==> config.mk <==
export PLATFORM = asap7
export DESIGN_NAME = load_store_unit_flat
export DESIGN_NICKNAME = d
export VERILOG_FILES = /design/src/rtl/lsu_pkg.sv /design/src/rtl/lsu_cache_if.sv /design/src/rtl/lsu_lane_align.sv /design/src/rtl/load_store_unit.sv /design/src/flat_wrapper.sv
export SDC_FILE = /design/constraint.sdc
export NUM_CORES = 1
export LEC_CHECK = 0
export ABC_AREA = 1
export BUFFER_PORTS_ARGS = -buffer_cell BUFx2_ASAP7_75t_R
export CELL_PAD_IN_SITES_DETAIL_PLACEMENT = 2
export CELL_PAD_IN_SITES_GLOBAL_PLACEMENT = 2
export CORE_MARGIN = 1
export CORE_UTILIZATION = 32
export CORNER = BC
export CTS_CLUSTER_DIAMETER = 20
export DETAILED_ROUTE_END_ITERATION = 10
export HOLD_SLACK_MARGIN = 5.0
export PLACE_DENSITY = 0.81
export SLEW_MARGIN = 15
export SYNTH_ARGS = -nofsm -noshare
export SYNTH_HDL_FRONTEND = slang
export SYNTH_SLANG_ARGS = --single-unit
==> constraint.sdc <==
# times in ps, capacitances in fF
create_clock -name clock -period 237 [get_ports clock]
set_input_delay 47.4 -clock clock [delete_from_list [all_inputs] [get_ports clock]]
set_output_delay 47.4 -clock clock [all_outputs]
set_load 3 [all_outputs]
==> src/rtl/lsu_pkg.sv <==
// lsu_pkg: shared definitions for the load/store unit.
//   - state_t      : FSM state encoding
//   - F3_*         : RV32 load/store width codes (funct3)
//   - access_fault : returns 1 for a request that must trap without cache traffic
package lsu_pkg;

  typedef enum logic [2:0] {
    ST_IDLE   = 3'd0,
    ST_LOAD   = 3'd1,
    ST_STORE  = 3'd2,
    ST_RMW_RD = 3'd3,
    ST_RMW_WR = 3'd4,
    ST_DONE   = 3'd5
  } state_t;

  localparam logic [2:0] F3_B  = 3'b000;
  localparam logic [2:0] F3_H  = 3'b001;
  localparam logic [2:0] F3_W  = 3'b010;
  localparam logic [2:0] F3_BU = 3'b100;
  localparam logic [2:0] F3_HU = 3'b101;

  // A request traps when it asks for both a load and a store, uses a width
  // code that is undefined for its direction (BU/HU are load-only), or is
  // not naturally aligned for its width.
  function automatic logic access_fault(input logic       rd,
                                        input logic       wr,
                                        input logic [2:0] f3,
                                        input logic [1:0] addr_lo);
    logic flt;
    flt = 1'b0;
    if (rd && wr) begin
      flt = 1'b1;
    end else begin
      case (f3)
        F3_B:    flt = 1'b0;
        F3_H:    flt = addr_lo[0];
        F3_W:    flt = (addr_lo != 2'b00);
        F3_BU:   flt = wr;
        F3_HU:   flt = wr | addr_lo[0];
        default: flt = 1'b1;
      endcase
    end
    return flt;
  endfunction

endpackage

==> src/rtl/lsu_cache_if.sv <==
// lsu_cache_if: word-only read/write handshake between the load/store unit
// and the data cache.
//   cache_read_en / cache_write_en : request strobes (never high together)
//   cache_addr                     : word-aligned byte address
//   cache_write_data               : full word to write
//   cache_read_data                : word returned by the cache
//   cache_busywait                 : cache not ready; request must be held
// modport master : load/store unit side
// modport slave  : cache side
interface lsu_cache_if #(
  parameter int ADDR_WIDTH = 32
);
  logic                  cache_read_en;
  logic                  cache_write_en;
  logic [ADDR_WIDTH-1:0] cache_addr;
  logic [31:0]           cache_write_data;
  logic [31:0]           cache_read_data;
  logic                  cache_busywait;

  modport master (
    output cache_read_en,
    output cache_write_en,
    output cache_addr,
    output cache_write_data,
    input  cache_read_data,
    input  cache_busywait
  );

  modport slave (
    input  cache_read_en,
    input  cache_write_en,
    input  cache_addr,
    input  cache_write_data,
    output cache_read_data,
    output cache_busywait
  );
endinterface

==> src/rtl/lsu_lane_align.sv <==
// lsu_lane_align: combinational byte-lane logic for the load/store unit.
//   chk_read/chk_write/chk_funct3/chk_addr_lo -> chk_fault : trap detect on the
//     live request
//   funct3/addr_lo : captured width code and low address bits
//   rd_word        : word returned by the cache
//   wr_half        : low half of the captured store operand
//   load_ext       : selected lane, sign- or zero-extended
//   merged         : rd_word with the store byte/half inserted (little-endian)
module lsu_lane_align
  import lsu_pkg::*;
(
  input  logic        chk_read,
  input  logic        chk_write,
  input  logic [2:0]  chk_funct3,
  input  logic [1:0]  chk_addr_lo,
  output logic        chk_fault,
  input  logic [2:0]  funct3,
  input  logic [1:0]  addr_lo,
  input  logic [31:0] rd_word,
  input  logic [15:0] wr_half,
  output logic [31:0] load_ext,
  output logic [31:0] merged
);

  logic signed [7:0]  lane_b;
  logic signed [15:0] lane_h;

  always_comb begin
    chk_fault = access_fault(chk_read, chk_write, chk_funct3, chk_addr_lo);
  end

  always_comb begin
    lane_b = rd_word[{addr_lo, 3'b000} +: 8];
    lane_h = addr_lo[1] ? rd_word[31:16] : rd_word[15:0];
    case (funct3)
      F3_B:    load_ext = {{24{lane_b[7]}}, lane_b};
      F3_BU:   load_ext = {24'h000000, lane_b};
      F3_H:    load_ext = {{16{lane_h[15]}}, lane_h};
      F3_HU:   load_ext = {16'h0000, lane_h};
      default: load_ext = rd_word;
    endcase
  end

  always_comb begin
    merged = rd_word;
    if (funct3 == F3_B) begin
      merged[{addr_lo, 3'b000} +: 8] = wr_half[7:0];
    end else begin
      merged[{addr_lo[1], 4'b0000} +: 16] = wr_half;
    end
  end

endmodule

==> src/rtl/load_store_unit.sv <==
// load_store_unit: pipeline memory stage in front of a word-only data cache.
// Turns RV32 B/H/W/BU/HU loads and stores into cache word reads/writes;
// sub-word stores are done as read-modify-write, misaligned or illegal
// requests trap straight to DONE without touching the cache.
//   clock, reset          : clock, asynchronous active-high reset
//   mem_read, mem_write   : request strobes, held until stall drops
//   funct3, address       : width code and byte address
//   store_data            : store operand (low byte/half used for B/H)
//   load_data, fault      : registered results, valid while stall is low in DONE
//   stall                 : holds the pipeline while a request is unretired
//   cache                 : master side of the cache handshake
module load_store_unit
  import lsu_pkg::*;
#(
  parameter int ADDR_WIDTH = 32
) (
  input  logic                  clock,
  input  logic                  reset,
  input  logic                  mem_read,
  input  logic                  mem_write,
  input  logic [2:0]            funct3,
  input  logic [ADDR_WIDTH-1:0] address,
  input  logic [31:0]           store_data,
  output logic [31:0]           load_data,
  output logic                  stall,
  output logic                  fault,
  lsu_cache_if.master           cache
);

  state_t      state;
  logic        req;
  logic        req_fault;
  logic [2:0]  f3_p0;
  logic [1:0]  addr_lo_p0;
  logic [15:0] wr_half_p0;
  logic [31:0] load_ext;
  logic [31:0] merged;
  logic        done_hs;

  assign req     = mem_read | mem_write;
  assign stall   = ((state == ST_IDLE) && req) ||
                   ((state != ST_IDLE) && (state != ST_DONE));
  assign done_hs = ~cache.cache_busywait;

  lsu_lane_align u_lane (
    .chk_read    (mem_read),
    .chk_write   (mem_write),
    .chk_funct3  (funct3),
    .chk_addr_lo (address[1:0]),
    .chk_fault   (req_fault),
    .funct3      (f3_p0),
    .addr_lo     (addr_lo_p0),
    .rd_word     (cache.cache_read_data),
    .wr_half     (wr_half_p0),
    .load_ext    (load_ext),
    .merged      (merged)
  );

  // Request capture: only the fields needed after IDLE are kept; the word
  // address goes straight into cache_addr.
  always_ff @(posedge clock) begin
    if (state == ST_IDLE && req) begin
      f3_p0      <= funct3;
      addr_lo_p0 <= address[1:0];
      wr_half_p0 <= store_data[15:0];
    end
  end

  // Control FSM; the cache strobes, address and write word are registered so
  // they stay constant for the whole state and drop on reset.
  always_ff @(posedge clock or posedge reset) begin
    if (reset) begin
      state                  <= ST_IDLE;
      load_data              <= 32'h0;
      fault                  <= 1'b0;
      cache.cache_read_en    <= 1'b0;
      cache.cache_write_en   <= 1'b0;
      cache.cache_addr       <= '0;
      cache.cache_write_data <= 32'h0;
    end else begin
      case (state)
        ST_IDLE: begin
          if (req) begin
            load_data <= 32'h0;
            if (req_fault) begin
              fault <= 1'b1;
              state <= ST_DONE;
            end else begin
              fault            <= 1'b0;
              cache.cache_addr <= {address[ADDR_WIDTH-1:2], 2'b00};
              if (mem_read) begin
                cache.cache_read_en <= 1'b1;
                state               <= ST_LOAD;
              end else if (funct3 == F3_W) begin
                cache.cache_write_en   <= 1'b1;
                cache.cache_write_data <= store_data;
                state                  <= ST_STORE;
              end else begin
                cache.cache_read_en <= 1'b1;
                state               <= ST_RMW_RD;
              end
            end
          end
        end
        ST_LOAD: begin
          if (done_hs) begin
            load_data           <= load_ext;
            cache.cache_read_en <= 1'b0;
            state               <= ST_DONE;
          end
        end
        ST_STORE: begin
          if (done_hs) begin
            cache.cache_write_en <= 1'b0;
            state                <= ST_DONE;
          end
        end
        ST_RMW_RD: begin
          // Swap read for write in one edge so the strobes never overlap.
          if (done_hs) begin
            cache.cache_read_en    <= 1'b0;
            cache.cache_write_en   <= 1'b1;
            cache.cache_write_data <= merged;
            state                  <= ST_RMW_WR;
          end
        end
        ST_RMW_WR: begin
          if (done_hs) begin
            cache.cache_write_en <= 1'b0;
            state                <= ST_DONE;
          end
        end
        ST_DONE: begin
          fault <= 1'b0;
          state <= ST_IDLE;
        end
        default: begin
          cache.cache_read_en  <= 1'b0;
          cache.cache_write_en <= 1'b0;
          state                <= ST_IDLE;
        end
      endcase
    end
  end

endmodule

==> src/flat_wrapper.sv <==
// flat-port wrapper written by rule: the top's interface ports become plain ports
module load_store_unit_flat import lsu_pkg::*;
#(
  parameter int ADDR_WIDTH = 32
)
  (clock, reset, mem_read, mem_write, funct3, address, store_data, load_data, stall, fault, cache_cache_read_en, cache_cache_write_en, cache_cache_addr, cache_cache_write_data, cache_cache_read_data, cache_cache_busywait);
  lsu_cache_if #(.ADDR_WIDTH(ADDR_WIDTH)) cache_i ();
  input  logic clock;
  input  logic reset;
  input  logic mem_read;
  input  logic mem_write;
  input  logic [2:0] funct3;
  input  logic [ADDR_WIDTH-1:0] address;
  input  logic [31:0] store_data;
  output logic [31:0] load_data;
  output logic stall;
  output logic fault;
  output wire logic [$bits(cache_i.cache_read_en)-1:0] cache_cache_read_en;
  output wire logic [$bits(cache_i.cache_write_en)-1:0] cache_cache_write_en;
  output wire logic [$bits(cache_i.cache_addr)-1:0] cache_cache_addr;
  output wire logic [$bits(cache_i.cache_write_data)-1:0] cache_cache_write_data;
  input wire logic [$bits(cache_i.cache_read_data)-1:0] cache_cache_read_data;
  input wire logic [$bits(cache_i.cache_busywait)-1:0] cache_cache_busywait;
  assign cache_cache_read_en = cache_i.cache_read_en;
  assign cache_cache_write_en = cache_i.cache_write_en;
  assign cache_cache_addr = cache_i.cache_addr;
  assign cache_cache_write_data = cache_i.cache_write_data;
  assign cache_i.cache_read_data = cache_cache_read_data;
  assign cache_i.cache_busywait = cache_cache_busywait;
  load_store_unit #(.ADDR_WIDTH(ADDR_WIDTH)) u_core (.clock(clock), .reset(reset), .mem_read(mem_read), .mem_write(mem_write), .funct3(funct3), .address(address), .store_data(store_data), .load_data(load_data), .stall(stall), .fault(fault), .cache(cache_i));
endmodule
Word-level counts from Yosys, hierarchy flattened
Index checks and enable logic that the tools add are counted.
- add/sub/neg operators: 2
- equal/unequal tests: 23
- shift-type cells: 5
- mux-type cells: 38
- bitwise gates (word level): 5
- reductions and logical operators: 24
- operators by type and width (operator ; number):
    two-way mux 32 bit ; 8
    case mux 32 bit (2 select lines) ; 2
    case mux 32 bit (4 select lines) ; 1
    bitwise mux 32 bit ; 2
    variable shift 16 x 7 -> 32 bit (first input constant) ; 1
    variable shift 8 x 7 -> 32 bit (first input constant) ; 1
    variable part select 16 x 7 -> 32 bit ; 1
    variable part select 32 x 6 -> 8 bit ; 1
    variable part select 8 x 7 -> 32 bit ; 1
    equality test 3 bit (second input constant) ; 6
    two-way mux 16 bit ; 1
    != test 2 bit (second input constant) ; 8
    two-way mux 3 bit ; 5
    two-way mux 1 bit ; 14
    negator 5 -> 7 bit ; 2
    equality test 3 x 1 -> 1 bit (second input constant) ; 3
    equality test 3 x 2 -> 1 bit (second input constant) ; 3
    zero test 3 bit ; 3
    case mux 3 bit (3 select lines) ; 1
    AND reduction 3 bit ; 3
    nonzero test 2 bit ; 4
    AND reduction 7 bit ; 1
    != test 3 bit (second input constant) ; 2
    AND reduction 6 bit ; 1
    other kinds (14) ; 22
- bits in registers: 121
- bits of input ports: 104
- word-level logic and storage cells: 107

Logic depth before layout (Yosys ltp)
Gate-level depths: netlist of run 1.
- depth after elaboration: 6
- gate-level depth with buffers: 10
- mapped depth without buffers: 8

Cells and area by module
From an unflattened synthesis of run 1, not the netlist that was laid out.
- cell total of the unflattened synthesis: 1099
- area, all modules: 135.915 um2
- modules (own cells, without submodules) (module ; instances ; cells an instance ; area each (um2) ; seq. area each (um2)):
    load_store_unit ; 1 ; 744 ; 97.453 ; 44.032
    lsu_lane_align ; 1 ; 355 ; 38.462 ; 0.000

Least setup slack after synthesis of run 1
OpenSTA, ideal clock, no wires.
- path kind: register to register
- from: reg u_core.state[2]
- to: reg u_core.load_data[10]
- library setup time: 15.4 ps
- arrival time: 202.0 ps
- slack: 19.6 ps
- cell stages (with the launch flop): 11
- buffers on the path: 3
- cells stage by stage: DFFASRHQNx1 BUFx6f NAND3x2 INVx3 BUFx6f NAND2x2 NAND2x2 INVx4 BUFx12f NAND2x2 OAI21x1
- word-level cells in the longest chain between the ends: 3
- elaborated cells between the ends (all ways): 7
- those cells by class: eq/ne (3); mux (1); reduce/logical (3)
- ends and longest elaborated chain (what ; RTL line ; source):
    from (decl) ; load_store_unit.sv:30 ; state_t state;
    from (signal assigned) ; load_store_unit.sv:73 ; state <= ST_IDLE;
    from (signal assigned) ; load_store_unit.sv:87 ; state <= ST_DONE;
    from (signal assigned) ; load_store_unit.sv:93 ; state <= ST_LOAD;
    equality test 3 x 1 -> 1 bit or zero test 3 bit (tied branches) ; load_store_unit.sv:81 ; case (state)
    != test 2 bit (no line), or another cell as far along ; -- ;
    AND reduction 3 bit (no line) ; -- ;
    to (signal assigned) ; load_store_unit.sv:107 ; load_data <= load_ext;
    to (decl) ; load_store_unit.sv:24 ; output logic [31:0] load_data,
Parallel ways exist; a longest one is shown, timed or not.
A chain may end at the register's enable or synchronous reset.

Final worst setup path of run 1
- from: reg u_core.state[0]
- to: out stall
- word-level cells in the longest chain between the ends: 3
- elaborated cells between the ends (all ways): 6
- those cells by class: eq/ne (1); reduce/logical (5)
- ends and longest elaborated chain (what ; RTL line ; source):
    != test 3 bit, or another cell as far along ; load_store_unit.sv:42 ; ((state != ST_IDLE) && (state != ST_DONE));
    logical AND 1 bit (on tied branches) ; load_store_unit.sv:42, load_store_unit.sv:41 ;
    logical OR 1 bit (*) ; load_store_unit.sv:41 ; assign stall = ((state == ST_IDLE) && req) ||
    to (decl) ; flat_wrapper.sv:16 ; output logic stall;
Mark *: on every way between the ends. The rest lies on a longest branch, timed or not.

==> run metrics, run 1 <==
Seq/Total Area, Yosys between 30 and 40%; Synth Flop Type DFFASRHQNx1; critical path fanouts, max 3; slowest CP cell DFFASRHQNx1; outcome finished, final reports clean; total number of vias 10.5k; Avg Cell Area, Syn between 0.1 and 0.15 µm²; Data arrival, critical path 183 ps; Mapped Cells 1,048; cell breakdown of the critical path BUFx6f, NAND3x2, NOR2x1, NOR2x1, BUFx3; row cnt 73; Layout Skew about 9.4 ps; Port Buffers 201; Sw Pwr slightly below 0.003 W; Sw Share 48.0%; clk slew on worst S/H paths between 10 and 15 ps; Cell Area, Synth 128 µm²; DRC violations left 0; final setup fails 0; critical path's largest stage delay 51 ps; Internal ~0.0032 W; FFs w/ async S/R, synth 82.6%; initial core utilization approximately 33%; core box area 393 µm²; slew margin rel. ~66%; hpwl dp approximately 3200 µm; Hold WC Path Type in2async; Inst Count DP 1,472; max-slew violations 0; CP endpoint kind output pin; peak supply drop 11.7 mV; RSZ-0062 raised after global routing yes; fmax between 4000 and 5000 MHz; Root Buffer BUFx4; post-place setup slack ~1.7 ps; Clock Power Share 14.3%; Setup WS post-layout around 7 ps; total grt overflow 0; Clock Tree Buf Depth 2; P per Cell Area 38,500 nW/µm²; Comb power frac 61.2%; Setup TNS 0 ps; ratio of cells with drive above 1 in the final layout between 30% and 40%; CTS Buf Count 17; largest net degree at the start of global routing 50; H-tree Lvls 4; CP Class reg2out; post-layout util slightly above 40%; Syn-to-layout area delta 25.4%; Lkg Pwr ~84 nW; post-layout min period about 230 ps; vias in the first global route 10.3k; diodes inserted 0; CP dominant cell by count NOR2x1; DR vias/cell between 6 and 7; #FFs+latches synth about 120; routed len/inst ~2.6 µm; DR pass1 iterations 3; Layout Nets 1,508; period utilisation layout 97.0%; initial DRC count 171; die width about 22 µm; GRT Overall Usage 10.2%; Ys Warns 1; sequential share of power between 20% and 30%; I/O pins just over 200; Routed WL 4030 µm; routability cong. 0.567; Max Cap Violations 0; Worst-Skew Late Latency slightly below 70 ps; Worst Path Required 190 ps; Routed Antenna Nets 0; Design Power slightly above 0.006 W; count of cell types in the netlist 30; Slew @ Worst Pin roughly 110 ps; final hold violation count 0; Die Y about 22 µm; die area ~480 µm²; TritonCTS Sinks 121; global-route wire length before repair 6040 µm; Startpoint Class flip-flop; CTS tree built; Finished Layout Cells 1,563; number of fill cells between 2k and 3k
-- final timing paths --
kind,end,depth (start not counted),start,slack [ps]
max,stall,5,u_core.state[0]$_DFFE_PP0P_,7
min,u_core.fault$_DFFE_PP0P_,3,reset,10
max reg2reg,u_core.cache.cache_write_data[20]$_DFFE_PP0P_,11,u_core.state[1]$_DFFE_PP0P_,8
min reg2reg,u_core.load_data[0]$_DFFE_PP0P_,1,u_core.load_data[0]$_DFFE_PP0P_,39
max in group asynchronous,u_core.state[0]$_DFFE_PP0P_,4,reset,164
min in group clock,u_core.addr_lo_p0[0]$_DFFE_PP_,3,address[0],10
-- placed cells by master (no fill, tap or decap), drive strengths merged --
master,count
TIELO,2
INV,172
OR4,2
DFFHQN,21
AND2,44
AO21,100
AOI21,51
NAND2,129
DFFASRHQN,100
NOR3,24
BUF,328
NAND3,3
NOR2,118
CKINVDC,1
OAI21,145
AOI211,1
OAI22,8
AND3,44
OA21,22
OR2,2
TIEHI,100
-- routing by layer --
layer	global-route usage, %	up-vias	routed length [µm]
M4	3.34	119	319
M3	21.6	514	2040
M2	22.5	5890	1570
M7	0	-	0
M6	0	0	0
M5	2.11	0	101
M1	-	3941	-
-- cell type report --
type	count	area [µm²]	area share, %
Tap cell	146	4.26	2.65
Timing Repair Buffer	307	24.3	15.1
Clock buffer	21	4.08	2.54
Clock inverter	11	1.22	0.763
Multi-Input combinational cell	693	70.9	44.2
Inverter	162	7.28	4.53
Tie cell	102	4.46	2.78
Sequential cell	121	44.0	27.4
-- cells by family after synthesis --
kind of cell	after synthesis	synth area share (%)
AOI/OAI and AO/OA	327	27.5
buffers and inverters	232	10.2
DFF	121	34.4
other	2	0.0683
and+or+nand+nor	366	27.9
-- Yosys cell counts (3+ instances only) --
library cell    n  area share [%]
INVx2           3            0.14
BUFx6f          3            0.34
OA21x2         22             1.8
NAND2x2        25             2.8
AO21x1        100             6.8
OAI21x1       145              13
AOI21x1        51             4.6
AND3x1         44             3.0
INVx1         157             5.4
NOR3x1         24             3.0
BUFx2          58             3.3
DFFASRHQNx1   100              30
NAND2x1       104             7.1
DFFHQNx1       21             4.8
BUFx3           6            0.41
NOR2x1        116             7.9
AND2x2         44             3.0
OAI22x1         8            0.91
-- repair_timing --
action / CTS / global route
setup buffers: 8 / 0
cloned: 0 / 0
hold buffers: 48 / 3
pin swaps: 2 / 2
setup endpoints to repair: 1 / 39
gates resized for setup: 2 / 5
hold endpoints to repair: 57 / 3
-- sequential cells by signal, summed over array words and instances (netlist names), 2 cells and up --
name                           flops
u_core.addr_lo_p0                  2
u_core.cache.cache_addr           30
u_core.cache.cache_write_data     32
u_core.f3_p0                       3
u_core.load_data                  32
u_core.state                       3
u_core.wr_half_p0                 16
-- metrics by stage --
step	area [µm²]	hold WS, ps
floorplan	132	36.9
global placement	151	39.2
detailed placement	151	38.7
CTS	160	5.62
global route	161	5.07
finish	161	9.67
-- power by group through the flow --
stage | clock network (W) | logic, W | registers, W
2_1_floorplan | 0 | 0.00304 | 0.00147
3_3_place_gp | 0 | 0.00369 | 0.00154
3_5_place_dp | 0 | 0.00373 | 0.00154
4_1_cts | 0.000896 | 0.00381 | 0.00151
5_1_grt | 0.000924 | 0.00397 | 0.00153
6_report | 0.000884 | 0.00379 | 0.00151
-- worst max-delay path, delay by kind of cell, from the launching register on --
family / cells / cell delay, ps
flops: 1 / 51
simple gates: 3 / 33
buf+inv: 2 / 36
Power figures use the tool's default switching activity.
==> run 2: changes to the inputs <==
--- a/config.mk
+++ b/config.mk
@@ -7,15 +7,15 @@
 export LEC_CHECK = 0
 export ABC_AREA = 1
 export BUFFER_PORTS_ARGS = -buffer_cell BUFx2_ASAP7_75t_R
-export CELL_PAD_IN_SITES_DETAIL_PLACEMENT = 2
+export CELL_PAD_IN_SITES_DETAIL_PLACEMENT = 1
 export CELL_PAD_IN_SITES_GLOBAL_PLACEMENT = 2
 export CORE_MARGIN = 1
-export CORE_UTILIZATION = 32
+export CORE_UTILIZATION = 38
 export CORNER = BC
 export CTS_CLUSTER_DIAMETER = 20
 export DETAILED_ROUTE_END_ITERATION = 10
 export HOLD_SLACK_MARGIN = 5.0
-export PLACE_DENSITY = 0.81
+export PLACE_DENSITY = 0.89
 export SLEW_MARGIN = 15
 export SYNTH_ARGS = -nofsm -noshare
 export SYNTH_HDL_FRONTEND = slang
==> constraint.sdc (replaced) <==
# times in ps, capacitances in fF
create_clock -name clock -period 280 [get_ports clock]
set_input_delay 56 -clock clock [delete_from_list [all_inputs] [get_ports clock]]
set_output_delay 56 -clock clock [all_outputs]
set_load 3 [all_outputs]
==> run metrics, run 2 (same netlist as run 1, synthesis figures left out) <==
final setup fails 0 (unchanged); Setup TNS 0 ps (unchanged); max-slew violations 0 (unchanged); ratio of cells with drive above 1 in the final layout 27.9% (-3.4 points); CTS tree built; crit-path leading delay family flip-flops; Routed WL 3530 µm (-12%); Worst Path Required 224 ps (+34 ps); most common cell after layout, fill and taps aside BUFx2; Clock Tree Buf Depth 2 (unchanged); area of the multi-input gates 70.9 µm² (unchanged); critical path's largest stage delay 68 ps (+17 ps); slew margin rel. 61.0% (-4.5 points); CP Class reg2out; CP endpoint kind output pin; Die Y 20.4 µm (-7.5%); fmax 3690 MHz; Max Cap Violations 0 (unchanged); largest net degree at the start of global routing 57 (+14%); Setup WS post-layout 8.96 ps (+1.94 ps); core box area 331 µm² (-16%); most frequent cells in the layout 210 x BUFx2, 156 x INVx1, 145 x OAI21x1; Hold WC Path Type in2async; Inst Count DP 1,444 (-1.9%); initial DRC count 163 (-4.7%); total number of vias 10.1k (-3.2%); Routed Antenna Nets 0 (unchanged); diodes inserted 0 (unchanged); Layout Skew 4.06 ps (-5.33 ps); Register Area 44.0 µm² (unchanged); Syn-to-layout area delta 20.8%; Finished Layout Cells 1,486 (-4.9%); CTS Buf Count 17 (unchanged); registers with the most flip-flops u_core.cache.cache_write_data (32), u_core.load_data (32), u_core.cache.cache_addr (30); row cnt 67 (-8.2%); Crit. path cell count 4 (-1); Root Buffer BUFx4; Data arrival, critical path 215 ps (+32 ps); I/O pins 204 (unchanged); DR pass1 iterations 4 (+1); DRC violations left 0 (unchanged); post-layout min period 271 ps; post-place setup slack 13.1 ps (+11.4 ps); routed len/inst 2.37 µm (-7.9%); number of fill cells 2,352 (-8.8%); P per Cell Area 33,100 nW/µm² (-14%); RSZ-0062 raised after global routing no; global-route wire length before repair 5290 µm (-13%); Worst Path Buf+Inv 1 (-1); total grt overflow 0 (unchanged); final hold violation count 0 (unchanged); TritonCTS Sinks 121 (unchanged); CP dominant cell by count NOR2x1; Worst-Skew Late Latency 64 ps (-4 ps); DR vias/cell 6.82 (+1.8%); Lkg Pwr 79.2 nW (-5.7%); GRT Overall Usage 10.4% (+0.14 points); period utilisation layout a little over nine tenths; hpwl dp 2750 µm (-13%); die width 20.4 µm (-7.5%); critical path fanouts, max 7 (+4); die area 414 µm² (-14%); peak supply drop 10.5 mV (-10%); Slew @ Worst Pin 125 ps (+14.4 ps); vias in the first global route 9,426 (-8.5%); routability cong. 0.574 (+1.2%); Design Power 0.00513 W (-17%); H-tree Lvls 4 (unchanged); slowest CP cell DFFASRHQNx1; Startpoint Class flip-flop; R2R depth 7 (-4); initial core utilization 38.7% (+6.1 points); outcome finished, final reports clean; cell breakdown of the critical path NAND3x2, NOR2x1, NOR2x1, BUFx2; Port Buffers 201 (unchanged); clk slew on worst S/H paths 13 ps (about the same); Layout Nets 1,443 (-4.3%)
==> run 2: changes by cell type in the layout (fill, tap and decap cells not counted), moves of 2 or more <==
cell	change
BUFx6f	-8
BUFx2	-42
BUFx3	-14
INVx5	+3
INVx4	-4
BUFx4f	-2
==> run 2: final timing paths <==
| path | to | from | slack (ps) |
|---|---|---|---|
| max reg2reg | u_core.load_data[18]$_DFFE_PP0P_ | u_core.state[1]$_DFFE_PP0P_ | 14 |
| max | stall | u_core.state[1]$_DFFE_PP0P_ | 9 |
| min reg2reg | u_core.load_data[15]$_DFFE_PP0P_ | u_core.load_data[15]$_DFFE_PP0P_ | 40 |
| min in group clock | u_core.wr_half_p0[15]$_DFFE_PP_ | store_data[15] | 10 |
| max in group asynchronous | u_core.cache.cache_write_data[18]$_DFFE_PP0P_ | reset | 193 |
| min | u_core.cache.cache_addr[2]$_DFFE_PP0P_ | reset | 9 |
==> run 2: layer usage <==
metal  GRT usage, %  wire, µm  vias up
M7                0         0        -
M2             24.2      1340     5643
M6                0         0        0
M1                -         -     3811
M5             2.33        93        0
M3             20.9      1740      580
M4             3.00       349       98
==> run 2: report_power, final <==
| part | switching (W) | internal (W) |
|---|---|---|
| registers | 0.000193 | 0.00109 |
| logic | 0.00194 | 0.00112 |
| clock network | 0.000334 | 0.000441 |
==> run 2: area by class of cell <==
class,instances,share of cell area (%)
tie,102,2.88
sequential,121,28.5
inverter,162,4.67
timing repair buffer,242,12.1
clock buffer,19,2.61
multi-input combinational,693,45.8
clock inverter,13,0.933
tap,134,2.53
==> run 2: metrics by stage <==
| step | instance area (µm²) | hold slack [ps] | util (%) |
|---|---|---|---|
| floorplan | 132 | 36.9 | - |
| global placement | 148 | 40.1 | 44.8 |
| detailed placement | 148 | 39.9 | 44.8 |
| CTS | 155 | 5.39 | 46.7 |
| global route | 155 | 6.30 | 46.7 |
| finish | 155 | 8.75 | 46.7 |
==> run 2: timing repair <==
action,CTS,global route
resized for setup,0,1
hold buffers,8,1
setup endpoints to repair,0,5
setup buffers,0,1
endpoints found under the hold margin,8,1
==> run 3: changes to the inputs <==
--- a/config.mk
+++ b/config.mk
@@ -10,12 +10,12 @@
 export CELL_PAD_IN_SITES_DETAIL_PLACEMENT = 1
 export CELL_PAD_IN_SITES_GLOBAL_PLACEMENT = 2
 export CORE_MARGIN = 1
-export CORE_UTILIZATION = 38
+export CORE_UTILIZATION = 36
 export CORNER = BC
 export CTS_CLUSTER_DIAMETER = 20
 export DETAILED_ROUTE_END_ITERATION = 10
 export HOLD_SLACK_MARGIN = 5.0
-export PLACE_DENSITY = 0.89
+export PLACE_DENSITY = 0.85
 export SLEW_MARGIN = 15
 export SYNTH_ARGS = -nofsm -noshare
 export SYNTH_HDL_FRONTEND = slang
==> constraint.sdc (replaced) <==
# times in ps, capacitances in fF
create_clock -name clock -period 270 [get_ports clock]
set_input_delay 54 -clock clock [delete_from_list [all_inputs] [get_ports clock]]
set_output_delay 54 -clock clock [all_outputs]
set_load 3 [all_outputs]
==> run metrics, run 3 (same netlist as run 1, synthesis figures left out) <==
outcome finished, final reports clean; M2 wire length 1380 µm (+3.0%); hold depth 3; Root Buffer BUFx4; TritonCTS Sinks 121 (unchanged); hpwl dp 2790 µm (+1.4%); registers with the most flip-flops u_core.cache.cache_write_data (32), u_core.load_data (32), u_core.cache.cache_addr (30); global-route wire length before repair 5390 µm (+2.0%); post-place setup slack 15.9 ps (+2.80 ps); routability cong. 0.582 (+1.4%); hold_sp address[20]; WHS 11.8 ps (+3.06 ps); Syn-to-layout area delta 21.1%; period utilisation layout between 90% and 100%; Worst-Skew Late Latency 63 ps (about the same); diodes inserted 0 (unchanged); H-tree Lvls 4 (unchanged); routed len/inst 2.37 µm (about the same); WL M3 1780 µm (+2.4%); most common cell after layout, fill and taps aside BUFx2; sequential share of power 25.0% (about the same); Max Cap Violations 0 (unchanged); CTS tree built; RSZ-0062 raised after global routing no; vias in the first global route 9,529 (+1.1%); Layout Nets 1,451 (+0.55%); peak supply drop 9.01 mV (-14%); Internal 0.00279 W (+4.8%); Hold WC Path Type in2reg; RR Startpoint u_core.state[1]$_DFFE_PP0P_; DRC violations left 0 (unchanged); number of fill cells 2,424 (+3.1%); Sw Share 47.5% (-0.61 points); initial DRC count 217 (+33%); R2R Setup Slk 21 ps (+7 ps); Clock Tree Buf Depth 2 (unchanged); CTS Buf Count 17 (unchanged); Clock Power Share 14.6% (-0.5 points); Comb power frac 60.4% (+0.6 points); GRT Overall Usage 10.0% (-0.31 points); clk slew on worst S/H paths 11 ps (-2 ps); WL M4 303 µm (-13%); DR vias/cell 6.70 (-1.7%); final hold violation count 0 (unchanged); Die Y 20.9 µm (+2.5%); Design Power 0.00531 W (+3.6%); Slew @ Worst Pin 155 ps (+30.5 ps); CP Class reg2out; die area 435 µm² (+5.0%); critical path fanouts, max 7 (unchanged); final setup fails 0 (unchanged); max-slew violations 0 (unchanged); Sw Pwr 0.00252 W (+2.3%); Lkg Pwr 79.4 nW (+0.33%); P per Cell Area 34,200 nW/µm² (+3.3%); slew margin rel. 51.5% (-9.5 points); total number of vias 10.0k (-0.89%); I/O pins 204 (unchanged); largest net degree at the start of global routing 81 (+42%); row cnt 69 (+3.0%); Data arrival, critical path 200 ps (-15 ps); CP endpoint kind output pin; Startpoint Class flip-flop; Routed WL 3550 µm (+0.74%); area of the multi-input gates 70.9 µm² (unchanged); R2R depth 10 (+3); Routed Antenna Nets 0 (unchanged); WHS Endpoint u_core.cache.cache_addr[20]$_DFFE_PP0P_; reg2reg end u_core.cache.cache_write_data[14]$_DFFE_PP0P_; Port Buffers 201 (unchanged); fmax around 3900 MHz; Register Area 44.0 µm² (unchanged); Setup WS post-layout 16.0 ps (+7.00 ps); post-layout min period approximately 250 ps; Layout Skew 3.57 ps (-0.485 ps); initial core utilization 36.6% (-2.1 points); DR pass1 iterations 4 (unchanged); die width 20.9 µm (+2.5%); core box area 350 µm² (+5.7%); ratio of cells with drive above 1 in the final layout 28.3% (+0.42 points); most frequent cells in the layout 213 x BUFx2, 156 x INVx1, 145 x OAI21x1; Worst Path Required 216 ps (-8 ps); total grt overflow 0 (unchanged); Setup TNS 0 ps (unchanged)
run 3: cell types whose count changed in the layout (fill, tap and decap cells not counted):
cell | previous run | this run
BUFx3 | 22 | 28
BUFx6f | 10 | 9
INVx5 | 8 | 2
BUFx24 | 1 | 0
INVx4 | 0 | 4
BUFx2 | 210 | 213
BUFx8 | 0 | 6
INVx6 | 1 | 0
BUFx12 | 1 | 0
CKINVDCx5p33 | 1 | 0
run 3: worst max-delay path by stage:
| stage | startpoint | endpoint | cells after the start |
|---|---|---|---|
| after floorplan | reset | u_core.cache.cache_addr[10]$_DFFE_PP0P_ | 1 |
| after global placement | u_core.state[1]$_DFFE_PP0P_ | u_core.fault$_DFFE_PP0P_ | 7 |
| after detailed placement | u_core.state[1]$_DFFE_PP0P_ | u_core.fault$_DFFE_PP0P_ | 7 |
| after CTS | u_core.state[2]$_DFFE_PP0P_ | stall | 4 |
| after global routing | u_core.state[1]$_DFFE_PP0P_ | stall | 4 |
| final | u_core.state[2]$_DFFE_PP0P_ | stall | 4 |
run 3: through the flow:
step,utilization (%),instance area (µm²),cells
2_1_floorplan,-,132,1148
3_3_place_gp,42.4,148,1447
3_5_place_dp,42.4,148,1447
4_1_cts,44.3,155,1496
5_1_grt,44.3,155,1498
6_report,44.3,155,1498
run 3: what timing repair did:
action / in CTS / in global routing
setup buffers: 5 / 2
hold buffers: 12 / 0
gates resized for setup: 0 / 0
endpoints found under the hold margin: 12 / 0
endpoints found under the setup margin: 1 / 1
run 3: per-layer routing:
layer / global-route usage [%] / vias to the layer above / share of wire, %
M2: 22.6 / 5631 / 39
M3: 20.8 / 480 / 50
M7: 0 / - / 0
M1: - / 3827 / -
M5: 1.99 / 0 / 2.3
M4: 3.43 / 104 / 8.5
M6: 0 / 0 / 0
run 3: final cells by class:
cell class	count	area share [%]
clock inverters	9	0.489
repair buffers	250	12.4
inverters	162	4.65
flip-flops and latches	121	28.4
clock buffers	23	2.85
tie cells	102	2.88
well taps	138	2.59
multi-input cells	693	45.7
run 3: power by group through the flow:
stage | sequential, W | clock (W) | combinational [W]
3_5_place_dp | 0.00135 | 0 | 0.00318
5_1_grt | 0.00135 | 0.000812 | 0.00336
6_report | 0.00133 | 0.000777 | 0.00321
4_1_cts | 0.00133 | 0.000788 | 0.00322
2_1_floorplan | 0.00129 | 0 | 0.00267
3_3_place_gp | 0.00135 | 0 | 0.00316
run 3: worst max-delay path, cell delays in order (launching register included):
cell and delay (ps):
DFFASRHQNx1 56, NAND3x2 33, NOR2x1 18, NOR2x1 10, BUFx2 18
